File: src/rtl/mult_fu_pkg.sv
// Shared types and helpers for the multiply functional unit.
package mult_fu_pkg;

  typedef logic [1:0] mult_op_t;

  localparam mult_op_t MULT_OP_MUL    = 2'd0;
  localparam mult_op_t MULT_OP_MULH   = 2'd1;
  localparam mult_op_t MULT_OP_MULHSU = 2'd2;
  localparam mult_op_t MULT_OP_MULHU  = 2'd3;

  localparam int MULT_FU_XLEN  = 32;
  localparam int MULT_FU_TAG_W = 6;

  // Result buffer entry layout at default widths: tag sits above the value.
  typedef struct packed {
    logic [MULT_FU_TAG_W-1:0] tag;
    logic [MULT_FU_XLEN-1:0]  value;
  } mult_fu_entry_t;

  // sign[0] qualifies mcand (rs1), sign[1] qualifies mplier (rs2).
  function automatic logic [1:0] mult_sign(input mult_op_t op);
    case (op)
      MULT_OP_MUL, MULT_OP_MULH: mult_sign = 2'b11;
      MULT_OP_MULHSU:            mult_sign = 2'b01;
      default:                   mult_sign = 2'b00;
    endcase
  endfunction

endpackage

File: src/rtl/mult.sv
// Pipelined multiplier: each stage folds CHUNK bits of the multiplier into
// the running 2*XLEN-bit product. Cannot stall. Only the done pipe is reset.
module mult #(
  parameter int XLEN      = 32,
  parameter int NUM_STAGE = 4
) (
  input  logic              clock,
  input  logic              reset,
  input  logic [XLEN-1:0]   mcand,
  input  logic [XLEN-1:0]   mplier,
  input  logic [1:0]        sign,
  input  logic              start,
  output logic [2*XLEN-1:0] product,
  output logic              done
);

  localparam int W     = 2 * XLEN;
  localparam int CHUNK = W / NUM_STAGE;

  logic [W-1:0] prod_in [NUM_STAGE];
  logic [W-1:0] a_in    [NUM_STAGE];
  logic [W-1:0] b_in    [NUM_STAGE];
  logic [W-1:0] prod_r  [NUM_STAGE];
  logic [W-1:0] a_r     [NUM_STAGE];
  logic [W-1:0] b_r     [NUM_STAGE];
  logic [NUM_STAGE-1:0] done_r;

  assign prod_in[0] = '0;
  assign a_in[0]    = sign[0] ? {{XLEN{mcand[XLEN-1]}}, mcand}   : {{XLEN{1'b0}}, mcand};
  assign b_in[0]    = sign[1] ? {{XLEN{mplier[XLEN-1]}}, mplier} : {{XLEN{1'b0}}, mplier};

  for (genvar s = 0; s < NUM_STAGE; s++) begin : g_stage
    if (s > 0) begin : g_link
      assign prod_in[s] = prod_r[s-1];
      assign a_in[s]    = a_r[s-1];
      assign b_in[s]    = b_r[s-1];
    end
    // Accumulate this stage's partial product and shift operands for the next.
    always_ff @(posedge clock) begin
      prod_r[s] <= prod_in[s] + a_in[s] * {{(W-CHUNK){1'b0}}, b_in[s][CHUNK-1:0]};
      a_r[s]    <= a_in[s] << CHUNK;
      b_r[s]    <= b_in[s] >> CHUNK;
    end
  end

  // Done tracks start through the pipe.
  always_ff @(posedge clock) begin
    if (reset) done_r <= '0;
    else       done_r <= (done_r << 1) | NUM_STAGE'(start);
  end

  assign product = prod_r[NUM_STAGE-1];
  assign done    = done_r[NUM_STAGE-1];

endmodule

File: src/rtl/mult_fu_result_fifo.sv
// Result buffer between the multiplier and the CDB. Overflow is prevented
// upstream by credits, so push is accepted unconditionally.
module mult_result_fifo #(
  parameter int DEPTH = 8,
  parameter int WIDTH = 38
) (
  input  logic                       clock,
  input  logic                       reset,
  input  logic                       flush,
  input  logic                       push,
  input  logic [WIDTH-1:0]           push_data,
  input  logic                       pop,
  output logic [WIDTH-1:0]           pop_data,
  output logic [$clog2(DEPTH+1)-1:0] count
);

  localparam int PTR_W = $clog2(DEPTH);
  localparam int CNT_W = $clog2(DEPTH+1);

  logic [WIDTH-1:0] mem [DEPTH];
  logic [PTR_W-1:0] head;
  logic [PTR_W-1:0] tail;
  logic             do_pop;

  assign do_pop   = pop && (count != '0);
  assign pop_data = mem[head];

  // Pointer and count bookkeeping; flush empties the buffer.
  always_ff @(posedge clock) begin
    if (!reset || flush) begin
      head  <= '0;
      tail  <= '0;
      count <= '0;
    end else begin
      if (push)   tail <= tail + PTR_W'(1);
      if (do_pop) head <= head + PTR_W'(1);
      case ({push, do_pop})
        2'b10:   count <= count + CNT_W'(1);
        2'b01:   count <= count - CNT_W'(1);
        default: count <= count;
      endcase
    end
  end

  // Storage write; contents are qualified by count so no reset is needed.
  always_ff @(posedge clock) begin
    if (push) mem[tail] <= push_data;
  end

endmodule

File: src/rtl/mult_fu.sv
// Multiply functional unit: decodes RV32M ops, runs the pipelined multiplier,
// carries tag/op alongside it and buffers results until the CDB grants.
//
// Handshakes: an op transfers when issue_valid && issue_ready (and no flush);
// a result transfers when cdb_valid && cdb_grant. issue_ready depends only on
// registered credit state, and cdb_tag/cdb_value hold while !cdb_grant.
module mult_fu
  import mult_fu_pkg::*;
#(
  parameter int XLEN       = 32,
  parameter int NUM_STAGE  = 4,
  parameter int TAG_W      = 6,
  parameter int FIFO_DEPTH = 8
) (
  input  logic             clock,
  input  logic             reset,
  input  logic             issue_valid,
  output logic             issue_ready,
  input  logic [1:0]       issue_op,
  input  logic [XLEN-1:0]  issue_rs1,
  input  logic [XLEN-1:0]  issue_rs2,
  input  logic [TAG_W-1:0] issue_tag,
  input  logic             flush,
  output logic             cdb_valid,
  input  logic             cdb_grant,
  output logic [TAG_W-1:0] cdb_tag,
  output logic [XLEN-1:0]  cdb_value,
  output logic             busy
);

  localparam int OCC_W   = $clog2(FIFO_DEPTH+1);
  localparam int ENTRY_W = TAG_W + XLEN;

  logic [OCC_W-1:0]     occ;
  logic                 accept;
  logic                 pop;
  logic [NUM_STAGE-1:0] side_valid;
  logic [TAG_W-1:0]     side_tag [NUM_STAGE];
  mult_op_t             side_op  [NUM_STAGE];
  logic [2*XLEN-1:0]    product;
  logic [XLEN-1:0]      result;
  logic [ENTRY_W-1:0]   head_entry;
  logic [OCC_W-1:0]     fifo_count;

  assign issue_ready = (occ < OCC_W'(FIFO_DEPTH));
  assign accept      = issue_valid && issue_ready && !flush;
  assign cdb_valid   = (fifo_count != '0);
  assign pop         = cdb_valid && cdb_grant;
  assign busy        = (occ != '0);

  // Credits: one per op accepted and not yet retired to the CDB.
  always_ff @(posedge clock) begin
    if (!reset || flush) begin
      occ <= '0;
    end else begin
      case ({accept, pop})
        2'b10:   occ <= occ + OCC_W'(1);
        2'b01:   occ <= occ - OCC_W'(1);
        default: occ <= occ;
      endcase
    end
  end

  // Side-pipeline valids; these alone decide which products are real.
  always_ff @(posedge clock) begin
    if (!reset || flush) side_valid <= '0;
    else                 side_valid <= (side_valid << 1) | NUM_STAGE'(accept);
  end

  // Side-pipeline tag/op payload shifting in lockstep with the multiplier.
  always_ff @(posedge clock) begin
    side_tag[0] <= issue_tag;
    side_op[0]  <= issue_op;
    for (int s = 1; s < NUM_STAGE; s++) begin
      side_tag[s] <= side_tag[s-1];
      side_op[s]  <= side_op[s-1];
    end
  end

  mult #(
    .XLEN      (XLEN),
    .NUM_STAGE (NUM_STAGE)
  ) u_mult (
    .clock   (clock),
    .reset   (~reset),
    .mcand   (issue_rs1),
    .mplier  (issue_rs2),
    .sign    (mult_sign(issue_op)),
    .start   (accept),
    .product (product),
    .done    ()
  );

  assign result = (side_op[NUM_STAGE-1] == MULT_OP_MUL) ? product[XLEN-1:0]
                                                        : product[2*XLEN-1:XLEN];

  mult_result_fifo #(
    .DEPTH (FIFO_DEPTH),
    .WIDTH (ENTRY_W)
  ) u_fifo (
    .clock     (clock),
    .reset     (reset),
    .flush     (flush),
    .push      (side_valid[NUM_STAGE-1]),
    .push_data ({side_tag[NUM_STAGE-1], result}),
    .pop       (pop),
    .pop_data  (head_entry),
    .count     (fifo_count)
  );

  // Head fields are forced to zero when empty so stale storage never shows.
  assign cdb_tag   = cdb_valid ? head_entry[ENTRY_W-1:XLEN] : '0;
  assign cdb_value = cdb_valid ? head_entry[XLEN-1:0]       : '0;

endmodule

File: config.mk
export PLATFORM = asap7
export DESIGN_NAME = mult_fu
export DESIGN_NICKNAME = d
export VERILOG_FILES = /design/src/rtl/mult_fu_pkg.sv /design/src/rtl/mult.sv /design/src/rtl/mult_fu_result_fifo.sv /design/src/rtl/mult_fu.sv
export SDC_FILE = /design/constraint.sdc
export NUM_CORES = 2
export LEC_CHECK = 0
export ABC_AREA = 1
export BUFFER_PORTS_ARGS = -buffer_cell BUFx4_ASAP7_75t_R
export CAP_MARGIN = 30
export CORE_ASPECT_RATIO = 0.75
export CORE_UTILIZATION = 70
export CORNER = TC
export DETAILED_ROUTE_END_ITERATION = 6
export PLACE_DENSITY = 0.91
export RECOVER_POWER = 100
export SETUP_SLACK_MARGIN = 50.0
export SLEW_MARGIN = 20
export SYNTH_ARGS = -nofsm -noshare
export SYNTH_HDL_FRONTEND = slang
export SYNTH_SLANG_ARGS = --single-unit
File: constraint.sdc
# times in ps, capacitances in fF
create_clock -name clock -period 1660 [get_ports clock]
set_clock_uncertainty 15 [all_clocks]
set_input_delay 249 -clock clock [delete_from_list [all_inputs] [get_ports clock]]
set_output_delay 249 -clock clock [all_outputs]
set_load 3 [all_outputs]
==> results by group <==
Finish
  – Antenna fix cells: 0
  – Multi-input logic area: approximately 670 sq um
  – Synthesis-to-layout area growth: 1.749%
  – # nets final: around 9900
  – Final cell count without fillers: around 8900
  – Share of layout cells above drive strength 1: 0.2271
  – Fillers: between 5000 and 6000
  – Register area: 208.1 sq um

Clocking
  – CTS Sinks: just over 700
  – Cts hold-fix bufs: 0
  – Post-CTS Setup Bufs: 0
  – H-Tree Depth: 2
  – Reg clk slew, reported paths: 25 ps
  – Num CTS Buffers: 38
  – Clock latency on the worst-skew pair: around 94 ps
  – CTS resizes: 0
  – Longest Clk Path Bufs: 3
  – Clk root buf: BUFx16f
  – CTS tree: done

Routing
  – TritonRoute pass-1 iters: 7
  – Initial drt markers: between 1500 and 2000
  – Vias/cell: 7.407
  – Post-route ant nets: 0
  – Routed len/inst: about 2.3 um
  – Via count: around 66000
  – WL final: 20820 um
  – # DRC: 0

Synthesis
  – Net Count, Synth: slightly above 10000
  – Gate Count Post-Synth: just under 9000
  – Syn Area/Cell: between 0.1 and 0.15 sq um
  – Largest family of logic cells by synthesized area: adder cells
  – Synthesized flop and latch total: about 710
  – Xor/xnor share of the synthesized area: 0.1028
  – Synth cell types: 40
  – Post-synthesis compound-gate area fraction: 0.1228
  – Post-synthesis adder-cell area fraction: 0.2557
  – Simple logic cell fraction of the synthesized area: 0.1815
  – Synth warnings: 1
  – Seq/Total Area, Yosys: 0.2052
  – Cell Area, Synth: between 1000 and 1500 sq um
  – Asr flop ratio synth: 0
  – Top FF cell, synth: DFFHQNx1

Global route
  – Largest net degree at the start of global routing: 83
  – Gr busiest metal: M2
  – M2 Usage GRT: 0.3538
  – Routing usage on M3: 0.3440
  – Total GRT Usage: 0.1592
  – Vias in the first global route: 65160
  – GR Overflow Total: 0
  – First-pass GRT wire length: around 33000 um
  – Routing usage on M4: 0.05121

Timing
  – Max Fclk: roughly 800 MHz
  – # setup viols final: 0
  – Final Hold Fails: 0
  – Min cycle time layout: around 1200 ps
  – Slew Limit Headroom: -0.9011
  – Post-route setup TNS: 0 ps
  – Max-slew violations: 113
  – Unrepaired setup endpoints after global routing: false
  – Tcrit/Tclk final: 0.7320
  – Worst-margin pin slew: 608.3 ps
  – Hold_ws: between 15 and 20 ps

Die
  – Placeable Area: approximately 1400 sq um
  – Initial Util: 0.7064
  – Number of top-level pins: 118
  – Die height: approximately 35 um
  – # rows: roughly 120
  – Die Wd: 45.93 um
  – Die area: ~1600 sq um

Worst setup path
  – Worst path cell trace: INVx1 > BUFx2 > AO21x1 > AO21x1 > AO21x1 > AOI21x1 > BUFx4
  – Crit path capture type: primary output
  – Crit path max-delay family: buffers and inverters
  – Most used cell, CP: AO21x1
  – WP data required: 1396 ps
  – Crit-path max FO: 78
  – Worst setup SP type: flip-flop
  – Worst setup path category: reg2out
  – Slowest Stage Delay on Critical Path: between 300 and 400 ps
  – Worst path buffer plus inverter count: 3
  – Reg2Reg Setup Slack: about 500 ps
  – CP max stage cell: INVx1
  – Worst Path Arrival: about 950 ps

Place
  – PortBufs: around 120
  – Placer congestion estimate: between 0.6 and 0.7
  – Post-DP HPWL: around 16000 um
  – # placed instances: between 8000 and 9000

Run status
  – Failing checks: max-capacitance violations, max-slew violations
  – Status: finished, violations left

Flow run
  – # Max-Cap Violations: 2

Min path
  – Hold WC Path Type: reg2reg
[sequential cells by signal, indices dropped and copies added (netlist names), named ones only]
signal	flops
u_fifo.head	3
occ	4
u_fifo.count	4
side_valid	4
u_fifo.tail	3
u_fifo.mem	304
u_mult.a_r	81
u_mult.b_r	19
side_op	8
side_tag	24
u_mult.prod_r	256
[area by class of cell]
cell class,count,area share
Clock buffer,54,0.01776
Clock inverter,16,0.004271
Inverter,2369,0.1006
Multi-Input combinational cell,5265,0.6512
Sequential cell,713,0.2019
Tap cell,303,0.008570
Timing Repair Buffer,171,0.01573
[cell families after synthesis]
group,count (synthesis)
flip-flops,713
adder cells (fa/ha/maj),1288
AO/OA/AOI/OAI,1246
XOR/XNOR,649
buffers and inverters,2780
AND/OR/NAND/NOR,2082
[placed cells by master (no fill, tap or decap), types with 10 or more instances in the layout]
cell / instances
INVx1: 2366
FAx1: 1235
AND2x2: 836
NOR2x1: 815
AO21x1: 709
DFFHQNx1: 698
XOR2x2: 552
NAND2x1: 305
AOI21x1: 219
OA21x2: 125
OAI21x1: 124
XNOR2x2: 93
BUFx4: 84
BUFx2: 68
MAJx2: 53
OR3x1: 44
AND3x1: 42
BUFx24: 34
BUFx3: 18
AO32x1: 16
DFFHQNx2: 14
OR2x2: 13
NAND3x1: 11
AO221x1: 11
AO22x1: 10
[through the flow]
step             util  setup WS, ps  area, sq um
2_1_floorplan       -         460.0         1013
3_3_place_gp   0.7026         464.9         1008
3_5_place_dp   0.7037         446.7         1009
4_1_cts        0.7195         540.8         1032
5_1_grt        0.7188         438.3         1031
6_report       0.7188         444.8         1031
[synth_stat cells, types with 53 or more instances]
| master | instances | area share |
|---|---|---|
| XNOR2x2 | 93 | 0.015 |
| NAND2x1 | 304 | 0.026 |
| OA21x2 | 125 | 0.013 |
| AO21x1 | 709 | 0.061 |
| MAJx2 | 53 | 0.0069 |
| OAI21x1 | 124 | 0.014 |
| INVx1 | 2366 | 0.10 |
| NOR2x1 | 814 | 0.070 |
| XOR2x2 | 552 | 0.087 |
| AND2x2 | 836 | 0.072 |
| BUFx2 | 410 | 0.029 |
| DFFHQNx1 | 713 | 0.21 |
| FAx1 | 1235 | 0.25 |
| AOI21x1 | 219 | 0.025 |
[worst reg2reg max path, stage delays in order (launching register included)]
cell and delay, ps:
DFFHQNx2 55, BUFx2 90, NOR2x1 132, XOR2x2 84, XOR2x2 47, INVx1 23, FAx1 131, NAND2x1 45
INVx1 20, FAx1 43, INVx1 19, XOR2x2 39, FAx1 104, NAND2x2 42, INVx1 17, AOI21x1 20
AOI21x1 18, OAI21x1 22, NAND2x1 18, AOI21x1 22, AOI21x1 18, OAI21x1 20, AOI21x1 19, OAI21x1 26
AOI21x1 15, XOR2x2 35
[routing by layer]
metal / share of wire / wire length, um / up-vias
M7: 0.00038 / 8 / -
M6: 0.0017 / 36 / 2
M3: 0.52 / 10850 / 6461
M2: 0.27 / 5621 / 36600
M5: 0.029 / 595 / 27
M4: 0.18 / 3710 / 575
M1: - / - / 22190
[final timing paths]
check / startpoint / to / cells past startpoint
hold reg to reg: u_mult.prod_r[2][32]$_DFF_P_ / u_mult.prod_r[3][32]$_DFF_P_ / 1
setup reg to reg: u_mult.b_r[1][30]$_DFF_P_ / u_mult.prod_r[2][60]$_DFF_P_ / 25
setup / recovery: flip-flop / cdb_value[15] / 7
hold / removal: u_mult.prod_r[2][32]$_DFF_P_ / u_mult.prod_r[3][32]$_DFF_P_ / 1
Power is not shown: default switching activity piles up to over one toggle a cycle in this logic, so the estimate is an artifact.
